--- src/rtl/weight_fetch.sv ---
// Streams a run of words from a synchronous-read weight memory into a
// valid/ready interface, keeping at most two words buffered or in flight.
module weight_fetch #(
  parameter int unsigned DATA_WIDTH = 32,
  parameter int unsigned ADDR_WIDTH = 10
) (
  input  logic                  clk,
  input  logic                  rst_n,
  input  logic                  start,
  input  logic [ADDR_WIDTH-1:0] base_addr,
  input  logic [ADDR_WIDTH:0]   length,
  output logic                  mem_en,
  output logic                  mem_we,
  output logic [ADDR_WIDTH-1:0] mem_addr,
  input  logic [DATA_WIDTH-1:0] mem_rdata,
  output logic                  w_valid,
  input  logic                  w_ready,
  output logic [DATA_WIDTH-1:0] w_data,
  output logic                  w_last,
  output logic                  busy,
  output logic                  done
);

  typedef enum logic [1:0] {StIdle, StFetch, StDrain, StDone} state_t;

  localparam logic [ADDR_WIDTH-1:0] AddrOne = 1;
  localparam logic [ADDR_WIDTH:0]   CntOne  = 1;

  state_t                state_q, state_d;
  logic [ADDR_WIDTH-1:0] addr_q, addr_d;
  logic [ADDR_WIDTH:0]   issue_q, issue_d;
  logic [ADDR_WIDTH:0]   xfer_q, xfer_d;
  logic [1:0]            cnt_q, cnt_d;
  logic                  inflight_q, inflight_d;
  logic [DATA_WIDTH-1:0] fifo0_q, fifo0_d, fifo1_q, fifo1_d;
  logic [1:0]            occ;
  logic                  pop;

  // A word returning from memory this cycle is presented directly when the
  // FIFO is empty, which gives the two-cycle first-word latency.
  assign occ      = cnt_q + {1'b0, inflight_q};
  assign mem_we   = 1'b0;
  assign mem_addr = addr_q;
  assign mem_en   = (state_q == StFetch) && (issue_q != '0) && (occ < 2'd2);
  assign w_valid  = (cnt_q != 2'd0) || inflight_q;
  assign w_data   = (cnt_q != 2'd0) ? fifo0_q : (inflight_q ? mem_rdata : '0);
  assign w_last   = w_valid && (xfer_q == CntOne);
  assign pop      = w_valid && w_ready;
  assign busy     = (state_q != StIdle);
  assign done     = (state_q == StDone);

  always_comb begin
    state_d    = state_q;
    addr_d     = addr_q;
    issue_d    = issue_q;
    xfer_d     = xfer_q;
    cnt_d      = cnt_q;
    fifo0_d    = fifo0_q;
    fifo1_d    = fifo1_q;
    inflight_d = mem_en;

    if (mem_en) begin
      addr_d  = addr_q + AddrOne;
      issue_d = issue_q - CntOne;
    end
    if (pop) begin
      xfer_d = xfer_q - CntOne;
    end

    // Push is the word arriving from memory; with an empty FIFO a push and
    // pop in the same cycle bypass storage entirely.
    case (cnt_q)
      2'd0: begin
        if (inflight_q && !pop) begin
          fifo0_d = mem_rdata;
          cnt_d   = 2'd1;
        end
      end
      2'd1: begin
        if (inflight_q && pop) begin
          fifo0_d = mem_rdata;
        end else if (inflight_q) begin
          fifo1_d = mem_rdata;
          cnt_d   = 2'd2;
        end else if (pop) begin
          cnt_d = 2'd0;
        end
      end
      2'd2: begin
        if (pop) begin
          fifo0_d = fifo1_q;
          if (inflight_q) begin
            fifo1_d = mem_rdata;
          end else begin
            cnt_d = 2'd1;
          end
        end
      end
      default: cnt_d = 2'd0;
    endcase

    case (state_q)
      StIdle: begin
        if (start) begin
          if (length == '0) begin
            state_d = StDone;
          end else begin
            addr_d  = base_addr;
            issue_d = length;
            xfer_d  = length;
            state_d = StFetch;
          end
        end
      end
      StFetch: begin
        if (issue_d == '0) state_d = StDrain;
      end
      StDrain: begin
        if (pop && w_last) state_d = StDone;
      end
      StDone:  state_d = StIdle;
      default: state_d = StIdle;
    endcase
  end

  always_ff @(posedge clk or negedge rst_n) begin
    if (!rst_n) begin
      state_q    <= StIdle;
      addr_q     <= '0;
      issue_q    <= '0;
      xfer_q     <= '0;
      cnt_q      <= 2'd0;
      inflight_q <= 1'b0;
      fifo0_q    <= '0;
      fifo1_q    <= '0;
    end else begin
      state_q    <= state_d;
      addr_q     <= addr_d;
      issue_q    <= issue_d;
      xfer_q     <= xfer_d;
      cnt_q      <= cnt_d;
      inflight_q <= inflight_d;
      fifo0_q    <= fifo0_d;
      fifo1_q    <= fifo1_d;
    end
  end

endmodule

--- config.mk ---
export PLATFORM = asap7
export DESIGN_NAME = weight_fetch
export DESIGN_NICKNAME = d
export VERILOG_FILES = /design/src/rtl/weight_fetch.sv
export SDC_FILE = /design/constraint.sdc
export NUM_CORES = 1
export LEC_CHECK = 0
export BUFFER_PORTS_ARGS = -buffer_cell BUFx2_ASAP7_75t_R
export CAP_MARGIN = 25
export CORE_MARGIN = 1
export CORE_UTILIZATION = 45
export CORNER = BC
export CTS_BUF_LIST = BUFx4_ASAP7_75t_R BUFx8_ASAP7_75t_R BUFx16f_ASAP7_75t_R
export CTS_CLUSTER_DIAMETER = 50
export CTS_CLUSTER_SIZE = 12
export DETAILED_ROUTE_END_ITERATION = 8
export GPL_ROUTABILITY_DRIVEN = 0
export PLACE_DENSITY = 0.67
export SYNTH_ARGS = -nofsm -noshare
export SYNTH_HDL_FRONTEND = slang
export SYNTH_SLANG_ARGS = --single-unit
--- constraint.sdc ---
# times in ps, capacitances in fF
create_clock -name clk -period 438 [get_ports clk]
set_input_delay 87.6 -clock clk [delete_from_list [all_inputs] [get_ports clk]]
set_output_delay 87.6 -clock clk [all_outputs]
set_load 0.5 [all_outputs]
==> results of run 1 <==
-- cell usage in the layout (no fill, tap or decap), drive strengths merged --
cell	Yosys	routed
AO32	7	7
AO31	1	1
OR2	7	7
OR5	4	4
DFFASRHQN	101	101
NAND2	46	46
BUF	50	121
XOR2	3	3
NOR2	6	6
AOI21	37	37
OR4	5	5
AO211	1	1
OA21	39	39
AO221	1	1
OA31	1	1
AND3	22	22
AO33	1	1
OAI21	35	35
OA211	32	32
TIELO	1	1
AOI211	2	2
AO21	72	72
INV	59	64
XNOR2	17	17
AND4	11	11
OAI22	1	1
TIEHI	1	101
NAND3	4	4
OR3	39	39
AND2	22	22
-- layer usage --
metal,vias up,GRT usage [%],wire length (um)
M7,-,0,0
M5,0,2.72,62
M1,2407,-,-
M6,0,0,0
M4,63,2.19,164
M2,3707,20.1,696
M3,403,19.5,997
-- state kept, by name, indices dropped and copies added (netlist names) --
register and flops:
cnt_q 2, fifo0_q 32, fifo1_q 32, inflight_q 1, issue_q 11, mem_addr 10, state_q 2, xfer_q 11
-- stage by stage --
step                cell area (sq um)  utilization [%]  hold WS (ps)  setup WS, ps
finish                            101             52.8          42.2          65.3
global route                      101             52.8          43.3          57.8
CTS                               101             52.8          42.4          69.2
detailed placement               99.7             52.0          41.9           116
global placement                 99.7             52.0          41.5           119
floorplan                        92.3                -          40.5           184
-- final timing paths --
kind	to
worst max-delay path	w_data[30]
worst min-delay path	fifo0_q[12]
worst max register to register	fifo0_q[15]
worst min register to register	fifo0_q[12]
max in group asynchronous	issue_q[10]
min in group asynchronous	fifo1_q[19]
-- report_power, final --
group | internal, W | leakage, nW | switching, W
clock | 0.0000675 | 1.16 | 0.000125
sequential | 0.000275 | 12.3 | 0.00000423
combinational | 0.0000221 | 44.7 | 0.0000304
total | 0.000365 | 58.2 | 0.000160
-- cell families (layout without fill, tap and decap cells) --
family	after synthesis	after routing	synth area share, %
xor gates and xnor gates	20	20	3.70
buffers and inverters	109	185	7.30
and+or+nand+nor	166	166	17.2
AOI/OAI and AO/OA	230	230	28.1
other	2	102	0.0995
DFF	101	101	43.5
-- cell type report --
| class | count | area (sq um) |
|---|---|---|
| tie | 102 | 4.46 |
| inverter | 59 | 2.58 |
| timing repair buffer | 110 | 8.24 |
| clock inverter | 5 | 0.437 |
| clock buffer | 11 | 1.12 |
| fill | 1023 | 90.6 |
| tap | 102 | 2.97 |
| multi-input combinational | 416 | 43.1 |
| sequential | 101 | 38.3 |
==> impl_metrics.csv, run 1 <==
group,metric,value,unit
yosys,synthesis.area,87.9,sq um
final_layout,fin_nets,856,
yosys,avgSynthCellArea,0.140,sq um
route,drt_iter0_drc,167,
setup_path,worst_r2r_path_depth,6,
yosys,synthArstFlopShare,100,%
setup_path,timing.reg2reg.setup_slack,110,ps
timing,finClkSkew,4.17,ps
setup_path,slowest_delay,87,ps
die,io_pins,105,
yosys,synth_top_area_share,43.5,%
route,ant_nets,0,
yosys,ys_types,34,
grt,track_usage,9.16,%
final_layout,stdcell_count,906,
timing,slew_headroom,36.8,%
clock_tree,clk_pin_slew,23,ps
route,wl,1.92,mm
pwr,ir_drop,1780,uV
grt,grt_max_degree,102,
yosys,yosysSeqAreaShare,43.5,%
final_layout,diodes,0,
route,drt_pass1_iterations,3,
clock_tree,clkSinkCount,101,
hold_path,hp-start,"fifo0_q[12]",
timing,worst_pin_slew,202,ps
placed_design,place_inst,890,
setup_path,r2r_start,"cnt_q[0]",
setup_path,crit_chain,"NAND2x1, BUFx3, OR3x1, OAI21x1, BUFx2",
yosys,ys_seq_elements,101,
yosys,yosysMostFrequentCell,"DFFASRHQNx1",
setup_path,end_kind,"output port",
clock_tree,cts_root_buffer,"BUFx4",
final_layout,drive_gt1_share,31.0,%
die,start_util,45.8,%
timing,clock.fmax,2680,MHz
pwr,power.density,5180,nW/um^2
yosys,synthTopCellsByCount,"101 x DFFASRHQNx1, 71 x AO21x1, 59 x INVx1",
route,viasPerCell,7.26,
clock_tree,cts_setup_buffers,0,
grt,grt_pass1_wl,3.10,mm
timing,timing.final.crit_period,373,ps
setup_path,critPathKind,"reg -> out",
setup_path,crit_fanout,26,
setup_path,cp_slowest_cell,"DFFASRHQNx1",
hold_path,whs_path_depth,1,
route,num_vias,6580,
pwr,leakagePower,58.2,nW
setup_path,cp.required,350,ps
setup_path,cp.depth,5,
final_layout,area_growth,15.2,%
timing,fin_crit_sh,85.1,%
setup_path,crit_buf_inv,2,
die,fp-row-count,51,
placed_design,io_buffers,103,
grt,grt-ovfl-total,0,
clock_tree,cts_tree,"built",
setup_path,startpoint_type,"register",
clock_tree,cts.repair.resized,0,
timing,hold_viol,0,
timing,drv_slew,0,
die,die_area,255,sq um
clock_tree,cts_max_level,3,
setup_path,crit_start,"cnt_q[0]",
setup_path,crit_family,"flip-flops",
hold_path,hp-class,"reg -> reg",
route,post-route-drc-count,0,
yosys,synthFlopType,"DFFASRHQNx1",
die,die_width,16.0,um
setup_path,cp_data_arrival_time,285,ps
run,max_cap_viol_count,0,
yosys,yosys_warnings,1,
die,core-area,192,sq um
clock_tree,cts_buffer_depth,2,
route,wl_per_cell,2.12,um
yosys,netlist_top_cells_area,"DFFASRHQNx1 44%, AO21x1 7.1%, AOI21x1 4.9%, OAI21x1 4.6%, NAND2x1 4.6%",
clock_tree,cts-buffers-inserted,9,
die,fp.dieH,16.0,um
yosys,yosys.area.top_type,"DFFASRHQNx1",
grt,grt_pass1_vias,6310,
yosys,synthCells,628,
timing,setup_viol,0,
outcome,outcome,"finished clean",
placed_design,hpwl,1.31,mm
clock_tree,ctsHoldBuffers,0,
timing,rsz0062_at_grt,"false",
pwr,finalPower,0.000525,W
timing,setup-tns-final,0,ps
clock_tree,clock_latency,50,ps
No activity file was read; power rests on OpenSTA's default activity.
==> run 2, diff against run 1 <==
--- a/config.mk
+++ b/config.mk
@@ -7,7 +7,7 @@
 export LEC_CHECK = 0
 export BUFFER_PORTS_ARGS = -buffer_cell BUFx2_ASAP7_75t_R
 export CAP_MARGIN = 25
-export CORE_MARGIN = 1
+export CORE_MARGIN = 0.5
 export CORE_UTILIZATION = 45
 export CORNER = BC
 export CTS_BUF_LIST = BUFx4_ASAP7_75t_R BUFx8_ASAP7_75t_R BUFx16f_ASAP7_75t_R
==> run 2 against run 1 <==
  * Clock skew is 0.73 ps lower
  * Cell count is 0.11% higher
  * First-iteration DRC count is 37% higher
  * Sequential power hardly changed
  * Clock power is 7% lower
  * Final area hardly changed
==> impl_metrics.csv, run 2 (synthesis results as in run 1) <==
group,metric,value,unit
clock_tree,cts_tree,"built",
final_layout,layout_common_cells,"103 x BUFx2, 101 x DFFASRHQNx1, 101 x TIEHIx1",
final_layout,drive_gt1_share,31.1,%
setup_path,critPathKind,"reg -> out",
die,die_width,15.0,um
pwr,power.density,5050,nW/um^2
final_layout,fin_nets,858,
clock_tree,cts_setup_buffers,0,
timing,rsz0062_at_grt,"false",
setup_path,cp_data_arrival_time,278,ps
route,post-route-drc-count,0,
die,fp.dieH,15.0,um
die,io_pins,105,
timing,worst_pin_slew,161,ps
route,ant_nets,0,
setup_path,startpoint_type,"register",
route,wl,1.84,mm
timing,drv_slew,0,
route,viasPerCell,7.19,
outcome,outcome,"finished clean",
final_layout,diodes,0,
timing,clock.fmax,2740,MHz
die,die_area,224,sq um
timing,slew_headroom,49.7,%
clock_tree,clock_latency,50,ps
clock_tree,cts_root_buffer,"BUFx4",
pwr,leakagePower,58.4,nW
final_layout,area_growth,15.3,%
clock_tree,ctsHoldBuffers,0,
hold_path,hp-class,"reg -> reg",
clock_tree,cts_max_level,3,
route,wl_per_cell,2.03,um
die,fp-row-count,51,
timing,setup_viol,0,
setup_path,crit_fanout,19,
timing,hold_viol,0,
route,drt_pass1_iterations,4,
final_layout,final_common_cell,"BUFx2",
placed_design,io_buffers,103,
clock_tree,cts.repair.resized,0,
timing,timing.final.crit_period,365,ps
clock_tree,cts-buffers-inserted,9,
final_layout,reg_top3,"fifo0_q (32), fifo1_q (32)",
placed_design,place_inst,892,
grt,grt-ovfl-total,0,
pwr,ir_drop,2000,uV
final_layout,num-fill-cells,1020,
timing,setup-tns-final,0,ps
setup_path,cp.required,350,ps
die,start_util,45.8,%
final_layout,stdcell_count,907,
clock_tree,clk_pin_slew,21,ps
setup_path,end_kind,"output port",
clock_tree,clkSinkCount,101,
grt,track_usage,10.3,%
die,core-area,192,sq um
grt,grt_max_degree,66,
route,num_vias,6521,
timing,fin_crit_sh,83.4,%
run,max_cap_viol_count,0,
route,drt_iter0_drc,229,
grt,grt_pass1_vias,6281,
clock_tree,cts_buffer_depth,2,
grt,grt_pass1_wl,3.04,mm
placed_design,hpwl,1.26,mm
timing,finClkSkew,3.44,ps
[run 2: changes by cell type in the layout (fill, tap and decap cells not counted)]
cell	before	now
INVx2	0	3
INVx3	0	2
BUFx3	5	6
BUFx6f	2	3
BUFx4	11	9
INVx4	5	0
BUFx8	0	1
[run 2: worst max-delay path: stages (launching register included)]
cell and delay, ps:
DFFASRHQNx1 89, AND2x2 58, BUFx3 37, OAI21x1 14, BUFx2 15
[run 2: power breakdown]
part / switching (W) / leakage, nW / internal, W
Sequential: 0.00000422 / 12.3 / 0.000275
Combinational: 0.0000302 / 45.1 / 0.0000222
Clock: 0.000115 / 1.03 / 0.0000643
Total: 0.000150 / 58.4 / 0.000362
[run 2: path summary, 6_finish.rpt]
kind / from / end / slack [ps] / depth (start not counted)
worst max-delay path: cnt_q[0] / w_data[4] / 73 / 4
worst min register to register: fifo0_q[21] / fifo0_q[21] / 42 / 1
max in group asynchronous: rst_n / fifo1_q[31] / 285 / 2
worst max register to register: inflight_q / fifo0_q[21] / 137 / 6
min in group asynchronous: rst_n / fifo1_q[19] / 52 / 1
worst min-delay path: fifo0_q[21] / fifo0_q[21] / 42 / 1
[run 2: metal layers]
layer | GRT usage (%) | wire length [um] | vias to the layer above | part of all wire, %
M1 | - | - | 2410 | -
M2 | 23.1 | 671 | 3654 | 36
M3 | 21.7 | 960 | 395 | 52
M4 | 2.92 | 157 | 62 | 8.5
M5 | 2.54 | 54 | 0 | 2.9
M6 | 0 | 0 | 0 | 0
M7 | 0 | 0 | - | 0
[run 2: cell type report]
class,instances,area [sq um],area share (%)
clock buffers,10,1.09,1.08
clock inverters,5,0.321,0.317
inverters,59,2.58,2.55
multi-input cells,416,43.1,42.6
flip-flops and latches,101,38.3,37.8
well taps,102,2.97,2.94
tie cells,102,4.46,4.40
repair buffers,112,8.47,8.36
[run 2: through the flow]
| step | setup WS (ps) | util, % | total power (W) | instance area (sq um) | hold WS, ps |
|---|---|---|---|---|---|
| finish | 72.7 | 52.8 | 0.000511 | 101 | 42.1 |
| global route | 63.1 | 52.8 | 0.000528 | 101 | 43.5 |
| CTS | 75.4 | 52.8 | 0.000515 | 101 | 42.2 |
| detailed placement | 133 | 52.1 | 0.000340 | 99.9 | 41.9 |
| global placement | 136 | 52.1 | 0.000339 | 99.9 | 41.4 |
| floorplan | 184 | - | 0.000316 | 92.3 | 40.5 |
==> run 3, diff against run 2 <==
==> constraint.sdc (replaced) <==
# times in ps, capacitances in fF
create_clock -name clk -period 360 [get_ports clk]
set_input_delay 72 -clock clk [delete_from_list [all_inputs] [get_ports clk]]
set_output_delay 72 -clock clk [all_outputs]
set_load 0.5 [all_outputs]
==> run 3 against run 2 <==
  * Sequential power increased by 22%
  * Cell count increased by 0.44%
  * Critical path depth unchanged
  * Clock-buffer cell count increased by 2
  * Die area unchanged
  * Via count increased by 1.6%
  * Sequential share of layout area decreased by 0.23 points
  * Setup slack got worse by 34 ps
  * Total power increased by 25%
  * First-iteration DRC count increased by 1.3%
  * Largest cell class unchanged
==> impl_metrics.csv, run 3 (synthesis results as in run 1) <==
group,metric,value,unit
clock_tree,cts.repair.resized,0,
hold_path,hold_path_end,"mem_addr[6]",
pwr,ir_drop,2300,uV
final_layout,fin_nets,862,
grt,track_usage,10.2,%
final_layout,post-route-util,53.1,%
setup_path,crit_chain,"AND2x2, BUFx3, OAI21x1, BUFx2",
die,fp.dieH,15.0,um
route,post-route-drc-count,0,
route,wl,1.84,mm
setup_path,cp_slowest_cell,"DFFASRHQNx1",
timing,setup-tns-final,0,ps
timing,drv_slew,0,
setup_path,slowest_delay,70,ps
placed_design,hpwl,1.29,mm
timing,rsz0062_at_grt,"false",
route,ant_nets,0,
setup_path,startpoint_type,"register",
die,io_pins,105,
clock_tree,cts_buffer_depth,2,
setup_path,critPathKind,"reg -> out",
placed_design,place_area,100,sq um
hold_path,hp-start,"base_addr[6]",
setup_path,end_kind,"output port",
die,core-area,192,sq um
clock_tree,clk_pin_slew,21,ps
pwr,finalPower,0.000642,W
die,start_util,45.8,%
hold_path,hp-class,"in -> reg",
route,num_vias,6624,
pwr,leakagePower,59.3,nW
timing,setup_ws,38.4,ps
die,die_area,224,sq um
clock_tree,cts_max_level,3,
timing,setup_viol,0,
run,max_cap_viol_count,0,
setup_path,r2r_start,"cnt_q[1]",
grt,grt_pass1_wl,3.01,mm
grt,grt_pass1_vias,6270,
outcome,outcome,"finished clean",
hold_path,whs_path_depth,2,
timing,hold_viol,0,
setup_path,cp.required,288,ps
placed_design,dpl_worst_slack,62.5,ps
pwr,power.density,6290,nW/um^2
route,drt_iter0_drc,232,
final_layout,reg_top3,"fifo0_q (32), fifo1_q (32)",
setup_path,timing.reg2reg.setup_slack,56,ps
grt,grt_max_degree,44,
route,drt_pass1_iterations,4,
final_layout,drive_gt1_share,31.4,%
clock_tree,clock_latency,50,ps
placed_design,io_buffers,103,
clock_tree,cts-buffers-inserted,9,
clock_tree,ctsHoldBuffers,0,
final_layout,final_common_cell,"BUFx2",
route,wl_per_cell,2.02,um
clock_tree,cts_setup_buffers,0,
die,fp-row-count,51,
timing,timing.final.crit_period,322,ps
final_layout,area_growth,16.0,%
setup_path,crit_fanout,19,
clock_tree,cts_tree,"built",
timing,worst_pin_slew,166,ps
timing,clock.fmax,3110,MHz
timing,finClkSkew,3.46,ps
setup_path,cp_data_arrival_time,250,ps
route,viasPerCell,7.27,
clock_tree,cts_root_buffer,"BUFx4",
die,die_width,15.0,um
clock_tree,clkSinkCount,101,
timing,slew_headroom,48.0,%
final_layout,layout_common_cells,"103 x BUFx2, 101 x DFFASRHQNx1, 101 x TIEHIx1",
grt,grt-ovfl-total,0,
setup_path,r2r_end,"fifo0_q[21]",
final_layout,final_cell_area,102,sq um
setup_path,worst_r2r_path_depth,6,
final_layout,diodes,0,
timing,fin_crit_sh,89.3,%
[run 3: cell count changes in the layout (fill, tap and decap cells not counted), sizes merged]
cell  change
INV       -2
BUF       +6
[run 3: through the flow]
step           cells  hold slack [ps]
6_report         911             33.8
5_1_grt          911             31.2
4_1_cts          911             32.3
3_5_place_dp     896             42.0
3_3_place_gp     896             41.6
2_1_floorplan    728             40.5
[run 3: worst max path at each step]
stage,from,to,slack (ps),depth (start not counted)
final,cnt_q[1],w_data[18],38,4
after global routing,issue_q[4],mem_en,30,4
after CTS,issue_q[4],mem_en,38,4
after detailed placement,cnt_q[1],fifo0_q[21],62,6
after global placement,cnt_q[1],fifo0_q[20],71,6
after floorplan,length[8],issue_q[7],121,7
[run 3: power breakdown]
part	switching (W)	leakage [nW]	internal, W	total, W
Clock	0.000141	1.24	0.0000965	0.000238
Sequential	0.00000524	12.3	0.000334	0.000340
Combinational	0.0000370	45.8	0.0000273	0.0000644
[run 3: final cells by class]
| cell class | instances | area (sq um) |
|---|---|---|
| fill | 1017 | 89.9 |
| multi-input combinational | 416 | 43.1 |
| sequential | 101 | 38.3 |
| timing repair buffer | 116 | 8.88 |
| tie | 102 | 4.46 |
| tap | 102 | 2.97 |
| inverter | 59 | 2.58 |
| clock buffer | 12 | 1.37 |
| clock inverter | 3 | 0.248 |
[run 3: metal layers]
layer | up-vias | routed length, um | GRT usage [%]
M4 | 66 | 161 | 1.98
M3 | 414 | 948 | 21.1
M7 | - | 0 | 0
M6 | 0 | 0 | 0
M1 | 2419 | - | -
M2 | 3725 | 670 | 23.8
M5 | 0 | 57 | 3.20
[run 3: worst max-delay path: cells and delay by family (launching register included)]
family	cells	cell delay (ps)
AND/OR/NAND/NOR	1	54
flip-flops	1	70
AO/OA/AOI/OAI	1	14
buffers and inverters	2	54
